**src/rtl/dmi_pkg.sv**
```systemverilog
// ============================================================================
//  Module   : dmi_pkg
//  Purpose  : Shared state encoding and DMI op-status codes for dmi_req_ctrl.
//  Revision : 1.0
// ============================================================================
`default_nettype none

package dmi_pkg;

    typedef enum logic [1:0] {
        ST_IDLE     = 2'd0,
        ST_REQ      = 2'd1,
        ST_WAIT_RSP = 2'd2
    } dmi_req_state_e;

    localparam logic [1:0] DMI_OP_OK     = 2'd0;
    localparam logic [1:0] DMI_OP_FAILED = 2'd2;
    localparam logic [1:0] DMI_OP_BUSY   = 2'd3;

endpackage

`default_nettype wire

```
**src/rtl/dmi_pulse_sync.sv**
```systemverilog
// ============================================================================
//  Module   : dmi_pulse_sync
//  Purpose  : Multi-flop synchronizer with rising-edge detect for TAP strobes.
//  Revision : 1.0
// ============================================================================
`default_nettype none

module dmi_pulse_sync #(
    parameter int SYNC_STAGES = 2
) (
    input  logic clk,
    input  logic rst_l,
    input  logic i_async,
    output logic o_level,
    output logic o_rise
);

    logic [SYNC_STAGES-1:0] r_sync;
    logic                   r_prev;

    always_ff @(posedge clk) begin
        if (!rst_l) begin
            r_sync <= '0;
            r_prev <= 1'b0;
        end else begin
            r_sync <= {r_sync[SYNC_STAGES-2:0], i_async};
            r_prev <= r_sync[SYNC_STAGES-1];
        end
    end

    assign o_level = r_sync[SYNC_STAGES-1];
    assign o_rise  = r_sync[SYNC_STAGES-1] & ~r_prev;

endmodule

`default_nettype wire

```
**src/rtl/dmi_req_ctrl.sv**
```systemverilog
// ============================================================================
//  Module   : dmi_req_ctrl
//  Purpose  : Turns synchronized TAP DMI strobes into one valid/ready request,
//             tracks the response and the sticky dmistat for DR capture.
//  Revision : 1.0
// ============================================================================
`default_nettype none

module dmi_req_ctrl
    import dmi_pkg::*;
#(
    parameter int ABITS       = 7,
    parameter int SYNC_STAGES = 2,
    parameter int RSP_TIMEOUT = 255
) (
    input  logic             clk,
    input  logic             rst_l,
    input  logic             tap_req_intf,
    input  logic             tap_req_en,
    input  logic [31:0]      tap_addr,
    input  logic [31:0]      tap_wdata,
    input  logic             tap_dmi_reset,
    input  logic             tap_dmi_hard_reset,
    output logic [31:0]      tap_rd_data,
    output logic [1:0]       tap_rd_status,
    output logic [1:0]       tap_dmi_stat,
    output logic             dmi_req_valid,
    input  logic             dmi_req_ready,
    output logic [ABITS-1:0] dmi_req_addr,
    output logic [31:0]      dmi_req_wdata,
    output logic             dmi_req_we,
    input  logic             dmi_rsp_valid,
    input  logic [31:0]      dmi_rsp_rdata,
    input  logic             dmi_rsp_err
);

    localparam int                 c_cnt_w   = (RSP_TIMEOUT > 0) ? $clog2(RSP_TIMEOUT + 1) : 1;
    localparam int                 c_to_last = (RSP_TIMEOUT > 0) ? RSP_TIMEOUT - 1 : 0;
    localparam logic [c_cnt_w-1:0] c_to_cmp  = c_cnt_w'(c_to_last);

    dmi_req_state_e     r_state;
    dmi_req_state_e     w_state_next;
    logic [1:0]         r_stat;
    logic [1:0]         w_stat_next;
    logic [ABITS-1:0]   r_addr;
    logic [31:0]        r_wdata;
    logic               r_we;
    logic [31:0]        r_rd_data;
    logic [c_cnt_w-1:0] r_cnt;

    logic w_req_pulse, w_req_level, w_we_s, w_we_rise;
    logic w_rst_pulse, w_rst_level, w_hrst_pulse, w_hrst_level;
    logic w_accept, w_rsp_done, w_busy, w_timeout;

    dmi_pulse_sync #(.SYNC_STAGES(SYNC_STAGES)) u_sync_req (
        .clk(clk), .rst_l(rst_l), .i_async(tap_req_intf),
        .o_level(w_req_level), .o_rise(w_req_pulse));

    dmi_pulse_sync #(.SYNC_STAGES(SYNC_STAGES)) u_sync_we (
        .clk(clk), .rst_l(rst_l), .i_async(tap_req_en),
        .o_level(w_we_s), .o_rise(w_we_rise));

    dmi_pulse_sync #(.SYNC_STAGES(SYNC_STAGES)) u_sync_rst (
        .clk(clk), .rst_l(rst_l), .i_async(tap_dmi_reset),
        .o_level(w_rst_level), .o_rise(w_rst_pulse));

    dmi_pulse_sync #(.SYNC_STAGES(SYNC_STAGES)) u_sync_hrst (
        .clk(clk), .rst_l(rst_l), .i_async(tap_dmi_hard_reset),
        .o_level(w_hrst_level), .o_rise(w_hrst_pulse));

    logic w_unused;
    assign w_unused = ^{w_req_level, w_we_rise, w_rst_level, w_hrst_level, tap_addr};

    // Timeout fires on the edge at which the WAIT_RSP cycle count reaches RSP_TIMEOUT.
    assign w_timeout = (RSP_TIMEOUT != 0) && (r_state == ST_WAIT_RSP) && (r_cnt == c_to_cmp);
    assign w_busy    = w_req_pulse && (r_state != ST_IDLE);

    always_comb begin
        w_state_next = r_state;
        w_stat_next  = r_stat;
        w_accept     = 1'b0;
        w_rsp_done   = 1'b0;

        case (r_state)
            ST_IDLE: begin
                if (w_req_pulse && (r_stat == DMI_OP_OK)) begin
                    w_accept     = 1'b1;
                    w_state_next = ST_REQ;
                end
            end
            ST_REQ: begin
                if (dmi_req_ready) begin
                    w_state_next = ST_WAIT_RSP;
                end
            end
            ST_WAIT_RSP: begin
                if (dmi_rsp_valid) begin
                    w_rsp_done   = 1'b1;
                    w_state_next = ST_IDLE;
                end else if (w_timeout) begin
                    w_state_next = ST_IDLE;
                end
            end
            default: w_state_next = ST_IDLE;
        endcase

        if (r_stat == DMI_OP_OK) begin
            if (w_busy) begin
                w_stat_next = DMI_OP_BUSY;
            end else if ((w_rsp_done && dmi_rsp_err) || (w_timeout && !dmi_rsp_valid)) begin
                w_stat_next = DMI_OP_FAILED;
            end
        end
        if (w_rst_pulse) begin
            w_stat_next = DMI_OP_OK;
        end

        if (w_hrst_pulse) begin
            w_state_next = ST_IDLE;
            w_stat_next  = DMI_OP_OK;
            w_accept     = 1'b0;
            w_rsp_done   = 1'b0;
        end
    end

    always_ff @(posedge clk) begin
        if (!rst_l) begin
            r_state <= ST_IDLE;
        end else begin
            r_state <= w_state_next;
        end
    end

    always_ff @(posedge clk) begin
        if (!rst_l) begin
            r_stat    <= DMI_OP_OK;
            r_addr    <= '0;
            r_wdata   <= '0;
            r_we      <= 1'b0;
            r_rd_data <= '0;
            r_cnt     <= '0;
        end else begin
            r_stat <= w_stat_next;
            if (w_accept) begin
                r_addr  <= tap_addr[ABITS-1:0];
                r_wdata <= tap_wdata;
                r_we    <= w_we_s;
            end
            if (w_rsp_done && !r_we) begin
                r_rd_data <= dmi_rsp_rdata;
            end
            if (r_state != ST_WAIT_RSP) begin
                r_cnt <= '0;
            end else if (r_cnt != '1) begin
                r_cnt <= r_cnt + 1'b1;
            end
        end
    end

    assign dmi_req_valid = (r_state == ST_REQ);
    assign dmi_req_addr  = r_addr;
    assign dmi_req_wdata = r_wdata;
    assign dmi_req_we    = r_we;
    assign tap_rd_data   = r_rd_data;
    assign tap_dmi_stat  = r_stat;
    assign tap_rd_status = (r_state != ST_IDLE) ? DMI_OP_BUSY : r_stat;

endmodule

`default_nettype wire
```
**config.mk**
```make
export PLATFORM = ihp-sg13g2
export DESIGN_NAME = dmi_req_ctrl
export DESIGN_NICKNAME = d
export VERILOG_FILES = /design/src/rtl/dmi_pkg.sv /design/src/rtl/dmi_pulse_sync.sv /design/src/rtl/dmi_req_ctrl.sv
export SDC_FILE = /design/constraint.sdc
export NUM_CORES = 1
export LEC_CHECK = 0
export BUFFER_PORTS_ARGS = -buffer_cell sg13g2_buf_1
export CAP_MARGIN = 10
export CORE_ASPECT_RATIO = 0.8
export CORE_MARGIN = 22
export CORE_UTILIZATION = 45
export DETAILED_ROUTE_END_ITERATION = 6
export PLACE_DENSITY = 0.84
export SYNTH_ARGS = -nofsm -noshare
export SYNTH_HDL_FRONTEND = slang
export SYNTH_SLANG_ARGS = --single-unit
```
**constraint.sdc**
```tcl
create_clock -name clk -period 1.48 [get_ports clk]
set_clock_uncertainty 0.05 [all_clocks]
set_input_delay 0.148 -clock clk [delete_from_list [all_inputs] [get_ports clk]]
set_output_delay 0.148 -clock clk [all_outputs]
set_load 0.01 [all_outputs]
```
Word level (Yosys, flattened, before mapping). Index checks and enable logic that the tools add are counted.

Flip-flop bits (word level): 95. Logic and storage cells: 62. Input port bits: 105.

Equal/unequal tests: 8. Add/subtract/negate cells: 1. Bitwise logic cells: 7. Reductions and logical operators: 18. Mux-type cells: 14.

Operator list (count): 2-bit 2-to-1 mux (7); 8-bit by 1-bit adder with 8-bit output (second input constant) (1); 8-bit == test (second input constant) (1); 8-bit != test (second input constant) (1); 1-bit logical AND (6); 1-bit 2-to-1 mux (6); 2-bit case mux with 3 select lines (1); 2-bit logical NOT (2); 2-bit != test (second input constant) (2); 1-bit inverter (4); 2-bit nonzero test (2); 2-bit OR reduction (2); 1-bit bitwise AND (3); 3-bit != test (second input constant) (1); 3-bit AND reduction (1); 3-bit OR reduction (1); 2-bit by 1-bit == test with 1-bit output (second input constant) (1); 2-bit == test (second input constant) (1); 1-bit logical NOT (2); 2-bit by 1-bit != test with 1-bit output (second input constant) (1); 2-bit AND reduction (1); 1-bit logical OR (1).

Logic depth before layout (Yosys ltp). Gate-level depths: netlist of run 1.

Depth in word-level cells: 6. Mapped depth: 6.

Hierarchy. From an unflattened synthesis of run 1, not the netlist that was laid out.

Cells, all modules: 344. Area, all modules: 7645.8 µm².

By module, submodules not included: dmi_req_ctrl (instances 1, cells each 312, sequential area each 4115.1 µm², area an instance 6869.3 µm²); dmi_pulse_sync (instances 4, cells each 8, sequential area each 147.0 µm², area an instance 194.1 µm²).

Least setup slack after synthesis of run 1. Ideal clock, no wire load.

Path type: register -> register. Start: reg r_state[1]. End: reg r_rd_data[0] (netlist: tap_rd_data[0]). Setup slack: 402 ps. Setup time: 117 ps. Path buffers: 2. Required time: 1313 ps. Data arrival time: 911 ps. Cell stages (with the launch flop): 7. Cell sequence: dfrbpq_1 nor2b_2 and4_1 buf_8 buf_16 mux2_1 and2_1.

Word-level cells in the longest chain between the ends: 4.

RTL lines: start: declaration (line dmi_req_ctrl.sv:41) `dmi_req_state_e r_state;`; start signal: assignment (line dmi_req_ctrl.sv:130) `r_state <= w_state_next;`; 2-bit == test (line dmi_req_ctrl.sv:84) `case (r_state)`; 1-bit 2-to-1 mux (line dmi_req_ctrl.sv:84); 1-bit 2-to-1 mux (line dmi_req_ctrl.sv:118) `if (w_hrst_pulse) begin`; 1-bit logical AND (line dmi_req_ctrl.sv:149) `if (w_rsp_done && !r_we) begin`; end signal: assignment (line dmi_req_ctrl.sv:150) `r_rd_data <= dmi_rsp_rdata;`; end: declaration (line dmi_req_ctrl.sv:48) `logic [31:0] r_rd_data;`.

No other way between the ends. A chain may end at the register's enable or synchronous reset.

Final worst setup path of run 1.
Start: reg r_state[1]. End: reg r_rd_data[19] (netlist: tap_rd_data[19]).

The elaborated chain is that of the path after synthesis.

==> results of run 1 <==
## cell families after synthesis
family | synth area share [%]
and+or+nand+nor | 15.29
DFF | 60.51
muxes | 17.03
buffers and inverters | 4.883
AOI/OAI and AO/OA | 2.005
xor gates and xnor gates | 0.1887
other | 0.09436
## what timing repair did
item,in CTS,in global routing
setup buffers,0,0
endpoints found under the setup margin,0,0
hold buffers,4,0
hold endpoints to repair,4,0
## area by class of cell
cell class | instances | area [µm²]
timing repair buffer | 187 | 1412
inverter | 6 | 32.66
fill | 838 | 6350
clock inverter | 1 | 5.443
sequential | 95 | 4654
clock buffer | 17 | 749.3
tie | 95 | 689.5
multi-input combinational | 216 | 2654
## tightest hold or removal path: stages
cell,delay (ns)
buf_1,0.05
mux2_1,0.10
and2_1,0.07
## routing by layer
metal | routed length [µm] | GRT usage [%] | up-vias
Metal3 | 6499 | 10.51 | 20
Metal2 | 8457 | 17.26 | 1230
Metal5 | 0 | 0 | -
Metal4 | 46 | 0 | 0
Metal1 | - | - | 1669
## metrics by stage
stage	instance area, µm²	total power (W)	setup WS, ns	util (%)
3_3_place_gp	9377	0.003800	0.1693	56.67
2_1_floorplan	8373	0.003719	0.4017	-
6_report	10200	0.006142	0.1124	61.62
3_5_place_dp	9377	0.003809	0.1078	56.67
4_1_cts	10200	0.006195	0.09662	61.62
5_1_grt	10200	0.006324	0.01645	61.62
## flip-flops by register name, indices dropped and copies added, names as in the netlist
| register | flops |
|---|---|
| u_sync_hrst.r_sync | 2 |
| dmi_req_wdata | 32 |
| dmi_req_we | 1 |
| u_sync_rst.r_sync | 2 |
| u_sync_req.r_prev | 1 |
| u_sync_hrst.r_prev | 1 |
| u_sync_rst.r_prev | 1 |
| r_state | 2 |
| u_sync_we.r_sync | 2 |
| u_sync_req.r_sync | 2 |
| dmi_req_addr | 7 |
| tap_dmi_stat | 2 |
| tap_rd_data | 32 |
| r_cnt | 8 |
## worst max-delay path by stage
stage | to
final | tap_rd_data[19]$_SDFFE_PN0P_
after global routing | tap_rd_data[19]$_SDFFE_PN0P_
after CTS | tap_rd_data[19]$_SDFFE_PN0P_
after detailed placement | tap_rd_data[19]$_SDFFE_PN0P_
after global placement | tap_rd_data[30]$_SDFFE_PN0P_
after floorplan | tap_rd_data[0]$_SDFFE_PN0P_
## layout by cell type (no fill, tap or decap), drive strengths merged, types with 2 or more instances in the layout
cell type	n
and2	85
dlygate4sd3	4
dfrbpq	95
nand2	4
nor2b	8
and3	3
and4	2
tiehi	95
a21oi	13
nor3	3
o21ai	4
nand4	2
nor2	5
buf	200
nand2b	5
nand3b	3
nand3	4
mux2	72
inv	7
## power by group through the flow
stage,sequential [W],combinational [W],clock (W)
2_1_floorplan,0.00359,0.000133,0
3_3_place_gp,0.00358,0.000221,0
3_5_place_dp,0.00358,0.000228,0
4_1_cts,0.00355,0.000236,0.00241
5_1_grt,0.00355,0.000268,0.00251
6_report,0.00355,0.000238,0.00235
==> summary.txt, run 1 <==
Drt
  – Via Count: 2919
  – Antenna Violating Nets Remaining: 0
  – Via/cell ratio: 4.731
  – TritonRoute pass-1 iters: 4
  – Wire length per cell: 24.32 µm
  – Total Routed Length: 15000 µm
  – DRC Markers: 0
  – Initial DRC count: 103

STA
  – Max-fanout violation count: 1
  – Setup TNS: 0 ns
  – Fmax: 731.2 MHz
  – Final Slew Violations: 0
  – Setup-failing EPs final: 0
  – Slew HR: 90.97%
  – Final hold slack: 0.05965 ns
  – Post-layout min period: 1.368 ns
  – Least-Margin Pin Slew: 0.2265 ns
  – Final Hold Fails: 0
  – RSZ-0062 raised after global routing: false
  – Period utilization: 92.41%

Setup path
  – Reg-to-reg slack, setup: 0.11 ns
  – CP Class: reg2reg
  – Crit Reg-Reg Startpoint: r_state[1]$_SDFFE_PP0P_
  – Cell family with most CP delay: simple AND/OR/NAND/NOR gates
  – Critical-path top delay cell: and4_1
  – Arrival time at the worst endpoint: 1.50 ns
  – CP required: 1.61 ns
  – Crit path capture type: flip-flop
  – Critical path launch point: r_state[1]$_SDFFE_PP0P_
  – Critical path launch point type: flip-flop
  – Critical Path Max Stage Delay: 0.31 ns
  – CP cell instances: nor2b_2, and4_1, buf_1, mux2_1, and2_1
  – Worst-path fanout max: 7
  – Reg2Reg Depth: 5
  – FF-to-FF End: tap_rd_data[19]$_SDFFE_PN0P_
  – Buffer and inverter count on the worst path: 1
  – Levels on crit path: 5

GRT
  – Antenna violations before repair: 0
  – Vias in the first global route: 3283
  – First-pass GRT wire length: 22980 µm
  – Largest net degree at the start of global routing: 17
  – Tot GR Track Use: 6.751%
  – Congestion Overflow GR: 0

Job
  – Max-Cap Viols: 0

Power
  – Clock share of power: 38.3%
  – Share of power burned in registers: 57.8%
  – Sw Pwr: 0.0008710 W
  – Cell-internal power: 0.005270 W
  – Maximum vdd drop: 8.272 mV
  – Net Sw Frac: 14.18%
  – Combinational group share of total power: 3.9%
  – Leakage: 457.3 nW
  – Pwr dens: 602.3 nW/µm²

Finish
  – N_diodes: 0
  – Layout cell share with drive strength beyond 1: 4.052%
  – Post-route insts no fill: 617
  – Nets@finish: 723
  – Syn-to-layout area delta: 32.58%

Synth
  – Mapped Cells: 338
  – Synth cell types: 27
  – Sequential share of the synthesized area: 60.51%
  – Synth top area share: 60.51%
  – Most frequent cell after synthesis: dfrbpq_1
  – Yosys top cell by area: dfrbpq_1
  – Post-Syn Area: 7691 µm²
  – Top post-synthesis cells by count: 95 x dfrbpq_1, 85 x and2_1, 70 x mux2_1
  – Mapped Avg Cell Area: 22.76 µm²
  – YS warnings: 1
  – Synth Flop Type: dfrbpq_1
  – Synth area leaders: dfrbpq_1 61%, mux2_1 17%, and2_1 10%, buf_16 1.8%, a21oi_1 1.5%
  – Yosys reg bits: 95

Hold path
  – Worst Hold Depth: 3
  – Hold Startpoint: tap_wdata[17]
  – Hold Crit Class: in2reg
  – Worst Hold End: dmi_req_wdata[17]$_SDFFE_PN0P_

Clocking
  – Clk slew on worst S/H paths: 0.03 ns
  – CTS Buf Count: 17
  – CTS sink cnt: 95
  – Clk root buf: buf_8
  – H-tree levels: 4
  – PostCTS Resize Cnt: 0
  – CTS Buffer Depth: 2
  – Worst-skew pair later-pin latency: 0.29 ns
  – CTS tree: done

Floorplanning
  – Die W: 190.2 µm
  – Initial Util: 46.48%
  – I/O pin count: 182
  – TAP cells: 0
  – Core area: 16550 µm²
  – Chip height: 160.9 µm
  – Die ar.: 30600 µm²
  – Row cnt: 30

Place
  – I/O Buffers: 156
  – Placer Congestion: 0.6034
  – HPWL Detailed: 12430 µm
  – DP Cell Count: 595

Run status
  – Failing checks: fanout limit
  – Run status: complete, but fails checks
No activity file was read; power rests on OpenSTA's default activity.
==> run 2: changes to the inputs <==
BUFFER_PORTS_ARGS = default   (was -buffer_cell sg13g2_buf_1)
DONT_BUFFER_PORTS = 1   (was default)
MAX_ROUTING_LAYER = Metal4   (was default)
PLACE_DENSITY = 0.71   (was 0.84)
==> summary.txt, run 2 (synthesized netlist as in run 1, its figures left out) <==
Setup path
  – CP Class: reg2reg
  – FF-to-FF End: r_state[1]$_SDFFE_PP0P_
  – Crit Reg-Reg Startpoint: u_sync_hrst.r_prev$_SDFF_PN0_
  – Crit path capture type: flip-flop
  – Reg-to-reg slack, setup: 0.05 ns (-0.06 ns)
  – Critical path launch point: u_sync_hrst.r_prev$_SDFF_PN0_
  – Reg2Reg Depth: 5 (unchanged)
  – Worst-path fanout max: 4 (-3)
  – Critical path launch point type: flip-flop
  – CP required: 1.60 ns (about the same)
  – Arrival time at the worst endpoint: 1.55 ns (+0.05 ns)

GRT
  – Tot GR Track Use: 9.133% (+2.4 points)
  – Antenna violations before repair: 0 (unchanged)
  – Largest net degree at the start of global routing: 68 (+51)
  – Congestion Overflow GR: 0 (unchanged)
  – Vias in the first global route: 2846 (-13%)
  – First-pass GRT wire length: 21850 µm (-4.9%)

STA
  – Slew HR: 90.66% (-0.30 points)
  – Fmax: 700.2 MHz (-4.2%)
  – Period utilization: 96.50% (+4.1 points)
  – Max-fanout violation count: 1 (unchanged)
  – Final Hold Fails: 0 (unchanged)
  – Setup-failing EPs final: 0 (unchanged)
  – Post-layout min period: 1.428 ns (+0.06065 ns)
  – Least-Margin Pin Slew: 0.2341 ns (+0.007604 ns)
  – Final Slew Violations: 0 (unchanged)

Clocking
  – CTS sink cnt: 95 (unchanged)
  – H-tree levels: 4 (unchanged)
  – Clk slew on worst S/H paths: 0.03 ns (about the same)
  – CTS tree: done
  – Worst-skew pair later-pin latency: 0.29 ns (about the same)
  – Clk root buf: buf_8
  – CTS Buffer Depth: 2 (unchanged)
  – CTS Buf Count: 17 (unchanged)

Hold path
  – Worst Hold End: dmi_req_wdata[8]$_SDFFE_PN0P_
  – Worst Hold Depth: 2 (-1)
  – Hold Startpoint: tap_wdata[8]
  – Hold Crit Class: in2reg

Floorplanning
  – TAP cells: 0 (unchanged)
  – Die ar.: 30600 µm² (unchanged)
  – Chip height: 160.9 µm (unchanged)
  – I/O pin count: 182 (unchanged)
  – Row cnt: 30 (unchanged)
  – Die W: 190.2 µm (unchanged)
  – Initial Util: 46.48% (unchanged)
  – Core area: 16550 µm² (unchanged)

Run status
  – Run status: complete, but fails checks
  – Failing checks: fanout limit

Drt
  – Wire length on Metal4: 164 µm (+260%)
  – Initial DRC count: 93 (-9.7%)
  – Metal2 wire length: 8909 µm (+5.3%)
  – Via/cell ratio: 5.123 (+8.3%)
  – Wire length per cell: 28.99 µm (+19%)
  – Antenna Violating Nets Remaining: 0 (unchanged)
  – DRC Markers: 0 (unchanged)
  – TritonRoute pass-1 iters: 4 (unchanged)
  – Via Count: 2751 (-5.8%)
  – Total Routed Length: 15570 µm (+3.8%)
  – Wire length on Metal3: 6492 µm (-0.11%)

Finish
  – Syn-to-layout area delta: 34.28%
  – Commonest non-fill, non-tap cell in the layout: tiehi
  – N_diodes: 0 (unchanged)
  – Most frequent cells in the layout: 95 x tiehi, 94 x dfrbpq_1, 85 x and2_1, 79 x dlygate4sd3_1, 70 x mux2_1
  – Layout cell share with drive strength beyond 1: 5.773% (+1.7 points)
  – Post-route insts no fill: 537 (-13%)
  – Final core utilization: 62.41% (+0.79 points)
  – Nets@finish: 643 (-11%)

Power
  – Maximum vdd drop: 6.549 mV (-21%)
  – Pwr dens: 599.0 nW/µm² (-0.56%)
  – Leakage: 478.8 nW (+4.7%)

Place
  – HPWL Detailed: 10540 µm (-15%)
  – I/O Buffers: 0 (-100%)
  – DP Cell Count: 426 (-28%)
  – Placer Congestion: 0.7100 (+18%)

Job
  – Max-Cap Viols: 0 (unchanged)
==> run 2: changes by cell type in the layout (fill, tap and decap cells not counted), sizes merged <==
| cell | change |
|---|---|
| dlygate4sd3 | +75 |
| buf | -155 |
==> run 2: power by group <==
| group | total (W) | switching, W | internal [W] |
|---|---|---|---|
| clock | 0.00235 | 0.000731 | 0.00162 |
| sequential | 0.00356 | 0.0000278 | 0.00354 |
| combinational | 0.000273 | 0.0000986 | 0.000174 |
==> run 2: metal layers <==
| layer | vias up | part of all wire, % | global-route usage (%) |
|---|---|---|---|
| Metal1 | 1506 | - | - |
| Metal2 | 1202 | 57 | 16.93 |
| Metal3 | 43 | 42 | 10.16 |
| Metal4 | 0 | 1.1 | 0 |
| Metal5 | - | 0 | - |
==> run 2: stage by stage <==
stage                 TNS [ns]  setup slack (ns)  instance area, µm²  total power (W)  hold slack (ns)
global route        -0.0002165        -0.0002165               10330         0.006356        0.0009189
finish                       0           0.05174               10330         0.006186          0.01097
detailed placement           0            0.1637                8179         0.003719           0.1910
CTS                          0           0.03047               10080         0.006219        0.0002715
global placement             0            0.1648                8179         0.003716           0.1926
floorplan                    0            0.4017                8373         0.003719           0.1893
==> run 2: area by class of cell <==
cell class / count / area (µm²)
Fill cell: 757 / 6220
Multi-Input combinational cell: 216 / 2654
Inverter: 6 / 32.66
Clock inverter: 1 / 5.443
Tie cell: 95 / 689.5
Clock buffer: 17 / 749.3
Timing Repair Buffer: 107 / 1540
Sequential cell: 95 / 4656
==> run 2: worst max path at each step <==
| stage | end | slack (ns) | depth (start not counted) |
|---|---|---|---|
| after floorplan | tap_rd_data[0]$_SDFFE_PN0P_ | 0.40 | 6 |
| after global placement | tap_rd_data[0]$_SDFFE_PN0P_ | 0.16 | 6 |
| after detailed placement | tap_rd_data[0]$_SDFFE_PN0P_ | 0.16 | 6 |
| after CTS | dmi_req_wdata[18]$_SDFFE_PN0P_ | 0.03 | 7 |
| after global routing | r_state[1]$_SDFFE_PP0P_ | -0.0002 | 5 |
| final | r_state[1]$_SDFFE_PP0P_ | 0.05 | 5 |
==> run 2: worst max-delay path, cell delays in order (launching register included) <==
cell and delay (ns):
dfrbpq_1 0.17, nand2b_1 0.10, nand2_1 0.06, dlygate4sd3_1 0.39, nor3_1 0.13, dlygate4sd3_1 0.41
==> run 2: what timing repair did <==
item | in CTS | in global routing
resized for setup | 0 | 1
hold buffers | 70 | 9
setup buffers | 0 | 3
endpoints found under the setup margin | 0 | 2
hold endpoints to repair | 87 | 9
